### config.mk
export PLATFORM = ihp-sg13g2
export DESIGN_NAME = alu_result_display
export DESIGN_NICKNAME = d
export VERILOG_FILES = /design/src/rtl/alu_result_display.sv
export SDC_FILE = /design/constraint.sdc
export NUM_CORES = 1
export LEC_CHECK = 0
export ABC_AREA = 1
export BUFFER_PORTS_ARGS = -buffer_cell sg13g2_buf_4
export CORE_AREA = 20 20 83 86
export CTS_CLUSTER_DIAMETER = 60
export DETAILED_ROUTE_END_ITERATION = 10
export DIE_AREA = 0 0 103 106
export PLACE_DENSITY = 0.54
export SLEW_MARGIN = 20
export SYNTH_ARGS = -nofsm -noshare
export SYNTH_HDL_FRONTEND = slang
export SYNTH_SLANG_ARGS = --single-unit
### constraint.sdc
create_clock -name clk -period 1.3 [get_ports clk]
set_clock_uncertainty 0.05 [all_clocks]
set_input_delay 0.065 -clock clk [delete_from_list [all_inputs] [get_ports clk]]
set_output_delay 0.065 -clock clk [all_outputs]
set_load 0.05 [all_outputs]
### src/rtl/alu_result_display.sv
// alu_result_display: latches ALU result/flags on a synchronised button edge and drives the seg7 digit.
// Define ALU_DISP_FLAGS_EN to alternate result and flags every MAX_COUNT cycles; otherwise the result is held.
module alu_result_display #(
    parameter logic [23:0] MAX_COUNT = 24'd10_000_000
) (
    input  logic       clk,
    input  logic       reset,
    input  logic [3:0] result,
    input  logic [3:0] flags,
    input  logic       capture,
    output logic [3:0] digit,
    output logic       dp,
    output logic       blank,
    output logic [3:0] cap_count
);
`ifdef ALU_DISP_FLAGS_EN
    typedef enum logic [1:0] {IDLE, SHOW_RES, SHOW_FLG} state_t;
`else
    typedef enum logic [1:0] {IDLE, SHOW_RES} state_t;
`endif
    state_t state_q, state_d;
    logic sync1_q, sync2_q, prev_q;
    logic cap_pulse;
    logic [3:0] res_q, res_d;
    logic [3:0] capc_q, capc_d;
`ifdef ALU_DISP_FLAGS_EN
    logic [3:0] flg_q, flg_d;
    logic [23:0] phase_q, phase_d;
`else
    logic unused_cfg;
    assign unused_cfg = ^{flags, MAX_COUNT};
`endif

    assign cap_pulse = sync2_q & ~prev_q;

    // A capture overrides the terminal-count toggle and restarts the phase.
    always_comb begin
        state_d = state_q;
        res_d   = res_q;
        capc_d  = capc_q;
`ifdef ALU_DISP_FLAGS_EN
        flg_d   = flg_q;
        phase_d = '0;
        if (state_q != IDLE) begin
            phase_d = (phase_q == MAX_COUNT - 24'd1) ? 24'd0 : phase_q + 24'd1;
            if (phase_q == MAX_COUNT - 24'd1)
                state_d = (state_q == SHOW_RES) ? SHOW_FLG : SHOW_RES;
        end
`endif
        if (cap_pulse) begin
            state_d = SHOW_RES;
            res_d   = result;
            capc_d  = capc_q + 4'd1;
`ifdef ALU_DISP_FLAGS_EN
            flg_d   = flags;
            phase_d = '0;
`endif
        end
    end

    always_ff @(posedge clk) begin
        if (reset) begin
            sync1_q <= 1'b0;
            sync2_q <= 1'b0;
            prev_q  <= 1'b0;
            state_q <= IDLE;
            res_q   <= '0;
            capc_q  <= '0;
`ifdef ALU_DISP_FLAGS_EN
            flg_q   <= '0;
            phase_q <= '0;
`endif
        end else begin
            sync1_q <= capture;
            sync2_q <= sync1_q;
            prev_q  <= sync2_q;
            state_q <= state_d;
            res_q   <= res_d;
            capc_q  <= capc_d;
`ifdef ALU_DISP_FLAGS_EN
            flg_q   <= flg_d;
            phase_q <= phase_d;
`endif
        end
    end

    always_comb begin
        digit = (state_q == SHOW_RES) ? res_q : 4'd0;
        dp    = 1'b0;
`ifdef ALU_DISP_FLAGS_EN
        digit = (state_q == SHOW_FLG) ? flg_q : digit;
        dp    = (state_q == SHOW_FLG);
`endif
        blank = (state_q == IDLE);
    end

    assign cap_count = capc_q;
endmodule
==> results.yml, run 1 <==
critical_path:
  worst_path_most_repeated_cell: "nand2_2"
  path_delay_family: "simple AND/OR/NAND/NOR gates"
  crit_type: "reg -> reg"
  required_ns: 1.30
  cp_num_buf_inv: 1
  crit_path_start_kind: "flop"
  crit_chain: "inv_2 -> nand2_2 -> nor2_2 -> nand2_2 -> nand2b_2 -> nor2b_2"
  arrival_ns: 0.81
  critPathMaxStageDelay_ns: 0.19
  slowest_stage: "dfrbpq_1"
  critical_path.max_fanout: 6
  critPathCaptureType: "flop"
global_route:
  grt_pass1_wl_um: 2470
  first_global_vias: 405
  grt_max_degree: 8
  antenna_found_initial: 0
  grt_usage_pct: 2.20
  grt_remaining_overflow: 0
outcome:
  status: "finished clean"
run:
  cap_violations: 0
yosys:
  synthDistinctLibCells: 18
  yosys_warnings: 1
  ys_seq_elements: 12
  syn_inst: 58
  synth-seq-area-share_pct: 60.4
  synth_comb_area_leader: "simple AND/OR/NAND/NOR gates"
  synth_area_um2: 973
  muxShareOfSynthArea_pct: 0
  synth-simple-area-share_pct: 16.2
  synth-xor-area-share_pct: 0
  syn_avg_cell_area_um2: 16.8
  synth_compound_area_share_pct: 12.1
sta:
  report.final.slew_viol_count: 0
  relSlewSlack_pct: 94.3
  min_period_ns: 0.812
  finalHoldViolations: 0
  setup_viol: 0
  drv_fanout: 0
  fmax_mhz: 1230
  fin_tns_setup_ns: 0
  tightest_slew_ns: 0.143
  finalCritPeriodShare_pct: 62.5
  rsz0062_at_grt: "false"
clock_network:
  cts-root-buf: "buf_2"
  path_clk_slew_ns: 0.07
  cts_setup_buffers: 0
  cts_max_level: 1
  clock_latency_ns: 0.16
  cts_buffer_depth: 2
  cts_tree: "built"
  numCtsBuffers: 3
  clock_sinks: 12
power:
  total_power_mw: 0.683
  swShare_pct: 15.1
  leakage_nw: 158
  pwr-share-clk_pct: 16.9
  powerDensity_nw_per_um2: 519
  p_int_mw: 0.579
  combPwrFrac_pct: 7.5
  ir_drop_uv: 3140
  switching_power_mw: 0.103
  p_seq_share_pct: 75.6
final_layout:
  final_cell_mix: "15 x buf_4, 12 x dfrbpq_1, 12 x tiehi, 10 x inv_1, 7 x a21oi_1"
  fin_nets: 101
  stdcell_area_um2: 1320
  syn2layout_area_growth_pct: 35.3
  final_layout_size_suffix_gt1_share_pct: 28.4
  fillers: 258
  layout_commonest_cell: "buf_4"
  num_antenna_cells: 0
min_path:
  hold_class: "in -> reg"
floorplan:
  ios: 21
  die_y_um: 106
  taps: 0
  rows: 16
  dieArea_um2: 10900
  core-area_um2: 3770
  initial_core_util_pct: 25.8
  die_w_um: 103
placed_design:
  hpwl_um: 1260
  post_dp_cell_area_um2: 1260
  place_congestion: 0.513
  portBuffers: 15
routing:
  antenna_left: 0
  wl_per_cell_um: 17.4
  viasPerCell: 4.33
  drt_wl_total_um: 1530
  firstDrtPassIters: 2
  num_vias: 381
  remaining_drc_errors: 0
  drt_iter0_drc: 8
==> area by class of cell <==
cell class                      count  area [um^2]  area share, %
Inverter                           12         72.6           5.52
Multi-Input combinational cell     30          276           21.0
Clock buffer                        3         27.2           2.07
Sequential cell                    12          588           44.7
Tie cell                           13         94.3           7.17
Timing Repair Buffer               18          258           19.6
==> power groups by stage <==
stage                     sequential [mW]  clock, mW  combinational [mW]
after floorplan                     0.527          0              0.0260
after global placement              0.525          0              0.0468
after detailed placement            0.525          0              0.0477
after CTS                           0.515      0.122              0.0515
after global routing                0.514      0.138              0.0571
final                               0.516      0.116              0.0512
==> synthesized netlist by cell type <==
| library cell | count | share of area (%) |
|---|---|---|
| dfrbpq_1 | 12 | 60 |
| inv_1 | 10 | 5.6 |
| a21oi_1 | 7 | 6.5 |
| nand2_1 | 6 | 4.5 |
| o21ai_1 | 6 | 5.6 |
| nor2b_1 | 4 | 3.7 |
| nand2_2 | 2 | 2.2 |
| buf_1 | 1 | 0.75 |
| buf_4 | 1 | 1.5 |
| inv_2 | 1 | 0.75 |
| inv_4 | 1 | 1.1 |
| nand2b_2 | 1 | 1.5 |
| nand3_1 | 1 | 0.93 |
| nor2_2 | 1 | 1.1 |
| nor2b_2 | 1 | 1.3 |
| nor3_1 | 1 | 0.93 |
| tiehi | 1 | 0.75 |
| tielo | 1 | 0.75 |
==> final timing paths <==
kind | startpoint | end | slack [ns] | depth (start not counted)
worst max-delay path | prev_q | cap_count[3] | 0.49 | 6
worst min register to register | sync1_q | sync2_q | 0.22 | 1
worst max register to register | prev_q | cap_count[3] | 0.49 | 6
worst min-delay path | result[1] | res_q[1] | 0.05 | 3
==> repair_timing <==
action / CTS / global route
endpoints found under the hold margin: 5 / 0
hold buffers: 2 / 0
resized for setup: 0 / 0
==> flip-flops by register name, indices dropped and copies added, names as in the netlist <==
name,cells
cap_count,4
prev_q,1
res_q,4
state_q,1
sync1_q,1
sync2_q,1
==> routing by layer <==
layer / track usage, % / wire length, um / vias to the layer above
Metal1: - / - / 232
Metal2: 5.06 / 787 / 149
Metal5: 0 / 0 / -
Metal4: 0 / 0 / 0
Metal3: 3.88 / 741 / 0
==> tightest hold or removal path, stage by stage <==
cell	delay, ns
buf_4	0.06
o21ai_1	0.09
a21oi_1	0.03
==> per-stage QoR <==
step	std cells	hold WS, ns	util, %	worst slack (ns)
global route	88	0.0412	34.9	0.418
global placement	83	0.165	33.3	0.518
finish	88	0.0539	34.9	0.488
CTS	88	0.0460	34.9	0.474
floorplan	69	0.0677	-	0.408
detailed placement	83	0.168	33.3	0.501
==> logic make-up (layout without fill, tap and decap cells) <==
| kind of cell | count (synthesis) | in the layout |
|---|---|---|
| simple gates | 17 | 17 |
| other cells | 2 | 13 |
| buf+inv | 14 | 33 |
| flops | 12 | 12 |
| compound gates | 13 | 13 |
No activity file was read; power rests on OpenSTA's default activity.
==> run 2: changes to the inputs <==
- ABC_AREA: 1 -> 0
- clock period: 1.3 -> 0.8 ns (I/O delays scaled with it)
==> run 2 against run 1 <==
Die area stayed put. Clock-buffer cell count grew 1. Synthesized area down 0.75%.
==> results.yml, run 2 <==
final_layout:
  final_cell_mix: "15 x buf_4, 12 x tiehi, 9 x nand2_1, 7 x dfrbpq_1"
  syn2layout_area_growth_pct: 48.7
  layout_commonest_cell: "buf_4"
  fillers: 247
  num_antenna_cells: 0
  final_layout_size_suffix_gt1_share_pct: 29.0
  fin_nets: 105
  finalNonFillerCells: 93
floorplan:
  core-area_um2: 3770
  taps: 0
  die_y_um: 106
  die_w_um: 103
  dieArea_um2: 10900
  initial_core_util_pct: 25.6
  ios: 21
  rows: 16
routing:
  wl_per_cell_um: 18.2
  metal3_wirelength_um: 726
  antenna_left: 0
  firstDrtPassIters: 3
  topRoutingLayerUsed: "Metal3"
  metal4WireLength_um: 0
  num_vias: 419
  drt_wl_total_um: 1700
  metal2_length_um: 970
  viasPerCell: 4.51
  remaining_drc_errors: 0
  drt_iter0_drc: 27
min_path:
  hold_class: "reg -> reg"
  min_delay_path_depth: 1
  min_delay_worst_endpoint: "sync2_q"
  min_from: "sync1_q"
power:
  pwr-share-clk_pct: 18.7
  powerDensity_nw_per_um2: 800
  swShare_pct: 15.7
  p_int_mw: 0.969
  p_seq_share_pct: 72.8
  leakage_nw: 154
  ir_drop_uv: 6590
  total_power_mw: 1.15
  combPwrFrac_pct: 8.5
  switching_power_mw: 0.180
sta:
  fmax_mhz: 1330
  rsz0062_at_grt: "false"
  min_period_ns: 0.753
  fin_tns_setup_ns: 0
  report.final.slew_viol_count: 0
  relSlewSlack_pct: 95.4
  finalCritPeriodShare_pct: 94.1
  tightest_slew_ns: 0.115
  setup_viol: 0
  drv_fanout: 0
  finalHoldViolations: 0
critical_path:
  critical_path.max_fanout: 3
  ff2ff_setup_slack_ns: 0.05
  critPathCaptureType: "flop"
  r2r_cells: 3
  crit_type: "reg -> reg"
  required_ns: 0.81
  crit_path_start_kind: "flop"
  r2r_start: "prev_q"
  rr_endpoint: "cap_count[3]"
  arrival_ns: 0.76
clock_network:
  numCtsBuffers: 3
  cts_buffer_depth: 2
  cts_tree: "built"
  cts_max_level: 1
  clock_sinks: 12
  cts-root-buf: "buf_2"
  path_clk_slew_ns: 0.08
  clock_latency_ns: 0.17
yosys:
  yosys_warnings: 1
  synth_area_um2: 965
  synthDistinctLibCells: 19
  synthTopCellsByCount: "12 x dfrbpq_1, 9 x nand2_1, 6 x a21oi_1, 4 x and2_1, 4 x nor2b_1"
  ys_seq_elements: 12
  synth-seq-area-share_pct: 60.9
  synth_top_area_share_pct: 60.9
  yosys-top-cells-area: "dfrbpq_1 61%, nand2_1 6.8%, a21oi_1 5.6%, and2_1 3.8%, nor2b_1 3.8%"
  yosysMostFrequentCell: "dfrbpq_1"
  syn_inst: 53
  syn_avg_cell_area_um2: 18.2
  yosys.area.top_type: "dfrbpq_1"
  synthFlopType: "dfrbpq_1"
global_route:
  grt_pass1_wl_um: 2890
  first_global_vias: 476
  grt_usage_pct: 2.50
  grt_max_degree: 9
  grt_remaining_overflow: 0
  antenna_found_initial: 0
placed_design:
  place_congestion: 0.482
  portBuffers: 15
  placed_cells: 81
  hpwl_um: 1320
outcome:
  status: "finished clean"
run:
  cap_violations: 0
## run 2: cell types whose count changed after synthesis, sizes merged, moves of 2 or more
cell,before,now
nor2,1,3
o21ai,6,1
and2,0,4
inv,12,2
## run 2: through the flow
step,cell area (um^2),worst slack [ns],util (%),hold WS [ns]
2_1_floorplan,1050,0.0174,-,0.0427
3_3_place_gp,1280,0.0199,34.0,0.144
3_5_place_dp,1280,0.0108,34.0,0.149
4_1_cts,1420,0.0182,37.7,0.217
5_1_grt,1440,0.00912,38.0,0.230
6_report,1440,0.0475,38.0,0.216
## run 2: worst max-delay path, cell delays in order, from the launching register on
cell and delay [ns]:
dfrbpq_2 0.21, nand2b_2 0.12, nor3_2 0.08, mux2_1 0.17
## run 2: per-layer routing
layer	global-route usage [%]	vias to the layer above
Metal1	-	243
Metal2	6.34	176
Metal3	4.02	0
Metal4	0	0
Metal5	0	-
## run 2: power by group through the flow
stage          sequential [mW]  clock, mW  combinational (mW)
5_1_grt                  0.835      0.245               0.108
3_3_place_gp             0.852          0              0.0771
3_5_place_dp             0.852          0              0.0775
2_1_floorplan            0.856          0              0.0393
4_1_cts                  0.835      0.225              0.0968
6_report                 0.836      0.214              0.0982
## run 2: kinds of logic after synthesis
| group | after synthesis | synth area share (%) |
|---|---|---|
| mux | 1 | 1.88 |
| other cells | 2 | 1.50 |
| buf+inv | 4 | 2.63 |
| simple gates | 25 | 23.5 |
| compound gates | 7 | 6.58 |
| flops | 12 | 60.9 |
| xor+xnor | 2 | 3.01 |
## run 2: what timing repair did
action,in CTS,in global routing
gates cloned,0,0
setup endpoints to repair,1,6
gates resized for setup,1,2
pin swaps,0,1
hold buffers,6,0
setup buffers,1,1
endpoints found under the hold margin,6,0
## run 2: area by class of cell
type / instances / area [um^2] / area share (%)
Sequential cell: 12 / 597 / 41.6
Multi-Input combinational cell: 35 / 337 / 23.5
Clock buffer: 4 / 34.5 / 2.40
Inverter: 2 / 10.9 / 0.759
Timing Repair Buffer: 27 / 361 / 25.2
Tie cell: 13 / 94.3 / 6.57
## run 2: how the worst max path moves through the flow
stage                         to  depth (start not counted)         start
floorplan           cap_count[3]                          3  cap_count[0]
CTS                     res_q[2]                          4        prev_q
global placement    cap_count[2]                          3       sync2_q
finish              cap_count[3]                          3        prev_q
detailed placement  cap_count[2]                          3       sync2_q
global route        cap_count[1]                          4       sync2_q
==> run 3: changes to the inputs <==
- REMOVE_ABC_BUFFERS: unset -> 1
- SKIP_LAST_GASP: unset -> 1
- clock period: 0.8 -> 0.81 ns (I/O delays scaled with it)
==> run 3 against run 2 <==
Clock-buffer cell count fell by 1. Clock power shrank 12%. Global-route usage down 0.20 points. Total power shrank 3.1%. Routed wire length fell by 6.2%. Maximum frequency shrank 1.3%. Critical path depth stayed put. Register-to-register slack about the same. Final area up 0.13%. Final cell count shrank 1.1%. Utilization about the same. Largest cell class unchanged.
==> results.yml, run 3 (synthesized netlist as in run 2, its figures left out) <==
global_route:
  grt_usage_pct: 2.30
  grt_remaining_overflow: 0
  grt_pass1_wl_um: 2640
  antenna_found_initial: 0
  first_global_vias: 480
  grt_max_degree: 9
clock_network:
  cts_buffer_depth: 2
  clock_latency_ns: 0.16
  cts_max_level: 1
  cts_tree: "built"
  numCtsBuffers: 3
  cts-root-buf: "buf_2"
  path_clk_slew_ns: 0.07
  clock_sinks: 12
critical_path:
  crit_path_start_kind: "flop"
  crit_chain: "nand2b_2 -> nor3_2 -> mux2_1"
  arrival_ns: 0.77
  crit_type: "reg -> reg"
  critPathCaptureType: "flop"
  slowest_stage: "dfrbpq_1"
  critPathMaxStageDelay_ns: 0.21
  cp_num_buf_inv: 0
  critical_path.max_fanout: 3
  r2r_start: "prev_q"
  required_ns: 0.82
  path_delay_family: "simple AND/OR/NAND/NOR gates"
  crit_start: "prev_q"
placed_design:
  portBuffers: 15
  hpwl_um: 1270
  placed_cells: 82
  place_congestion: 0.496
power:
  leakage_nw: 153
  ir_drop_uv: 3020
  combPwrFrac_pct: 9.0
  pwr-share-clk_pct: 16.9
  total_power_mw: 1.11
  p_seq_share_pct: 74.1
  swShare_pct: 15.1
  p_int_mw: 0.945
  powerDensity_nw_per_um2: 774
  switching_power_mw: 0.168
floorplan:
  initial_core_util_pct: 25.6
  taps: 0
  die_w_um: 103
  rows: 16
  ios: 21
  die_y_um: 106
  core-area_um2: 3770
  dieArea_um2: 10900
final_layout:
  finalNonFillerCells: 92
  layout_commonest_cell: "buf_4"
  syn2layout_area_growth_pct: 48.9
  final_cell_mix: "15 x buf_4, 12 x tiehi, 11 x dfrbpq_1, 9 x nand2_1"
  fin_nets: 105
  num_antenna_cells: 0
  final_layout_size_suffix_gt1_share_pct: 26.1
sta:
  finalCritPeriodShare_pct: 94.1
  setup_viol: 0
  rsz0062_at_grt: "false"
  min_period_ns: 0.762
  relSlewSlack_pct: 95.6
  hold-worst-slack_ns: 0.217
  drv_fanout: 0
  fin_tns_setup_ns: 0
  tightest_slew_ns: 0.111
  report.final.slew_viol_count: 0
  finalHoldViolations: 0
  fmax_mhz: 1310
routing:
  num_vias: 419
  wl_per_cell_um: 17.3
  remaining_drc_errors: 0
  firstDrtPassIters: 4
  antenna_left: 0
  drt_iter0_drc: 29
  viasPerCell: 4.55
  drt_wl_total_um: 1590
run:
  cap_violations: 0
min_path:
  hold_class: "reg -> reg"
  min_from: "sync1_q"
outcome:
  status: "finished clean"
## run 3: changes by cell type in the layout (fill, tap and decap cells not counted), sizes merged
cell	before	now
buf	25	24
## run 3: final cells by class
cell class                      count  area, um^2
Clock buffer                        3        27.2
Fill cell                         247        2340
Inverter                            2        10.9
Multi-Input combinational cell     35         337
Sequential cell                    12         590
Tie cell                           13        94.3
Timing Repair Buffer               27         377
## run 3: worst reg2reg max path, stage by stage (launching register included)
cell      delay [ns]
dfrbpq_1        0.21
nand2b_2        0.13
nor3_2          0.10
mux2_1          0.17
## run 3: final timing paths
check	endpoint	slack, ns	cells after the start
worst max register to register	cap_count[3]	0.05	3
worst min register to register	sync2_q	0.22	1
worst max-delay path	cap_count[3]	0.05	3
worst min-delay path	sync2_q	0.22	1
## run 3: power by group through the flow
stage,combinational [mW],clock (mW),sequential (mW)
CTS,0.0967,0.200,0.823
finish,0.101,0.188,0.824
floorplan,0.0345,0,0.844
global placement,0.0785,0,0.839
detailed placement,0.0784,0,0.839
global route,0.110,0.221,0.823
## run 3: per-stage QoR
step / instance area [um^2] / util [%] / setup slack (ns)
4_1_cts: 1410 / 37.4 / 0.00327
5_1_grt: 1440 / 38.1 / 0.00510
3_3_place_gp: 1290 / 34.1 / 0.0392
6_report: 1440 / 38.1 / 0.0477
3_5_place_dp: 1290 / 34.1 / 0.0339
2_1_floorplan: 1030 / - / -0.0792
## run 3: metal layers
layer   routed length, um  up-vias  GRT usage [%]  share of wire, %
Metal4                  9        0              0              0.57
Metal5                  0        -              0                 0
Metal3                812        2           4.58                51
Metal2                768      173           4.60                48
Metal1                  -      244              -                 -
## run 3: repair_timing
| item | 4_1_cts | 5_1_grt |
|---|---|---|
| hold endpoints to repair | 9 | 0 |
| gates resized for setup | 0 | 3 |
| endpoints found under the setup margin | 0 | 5 |
| setup buffers | 0 | 1 |
| hold buffers | 6 | 0 |
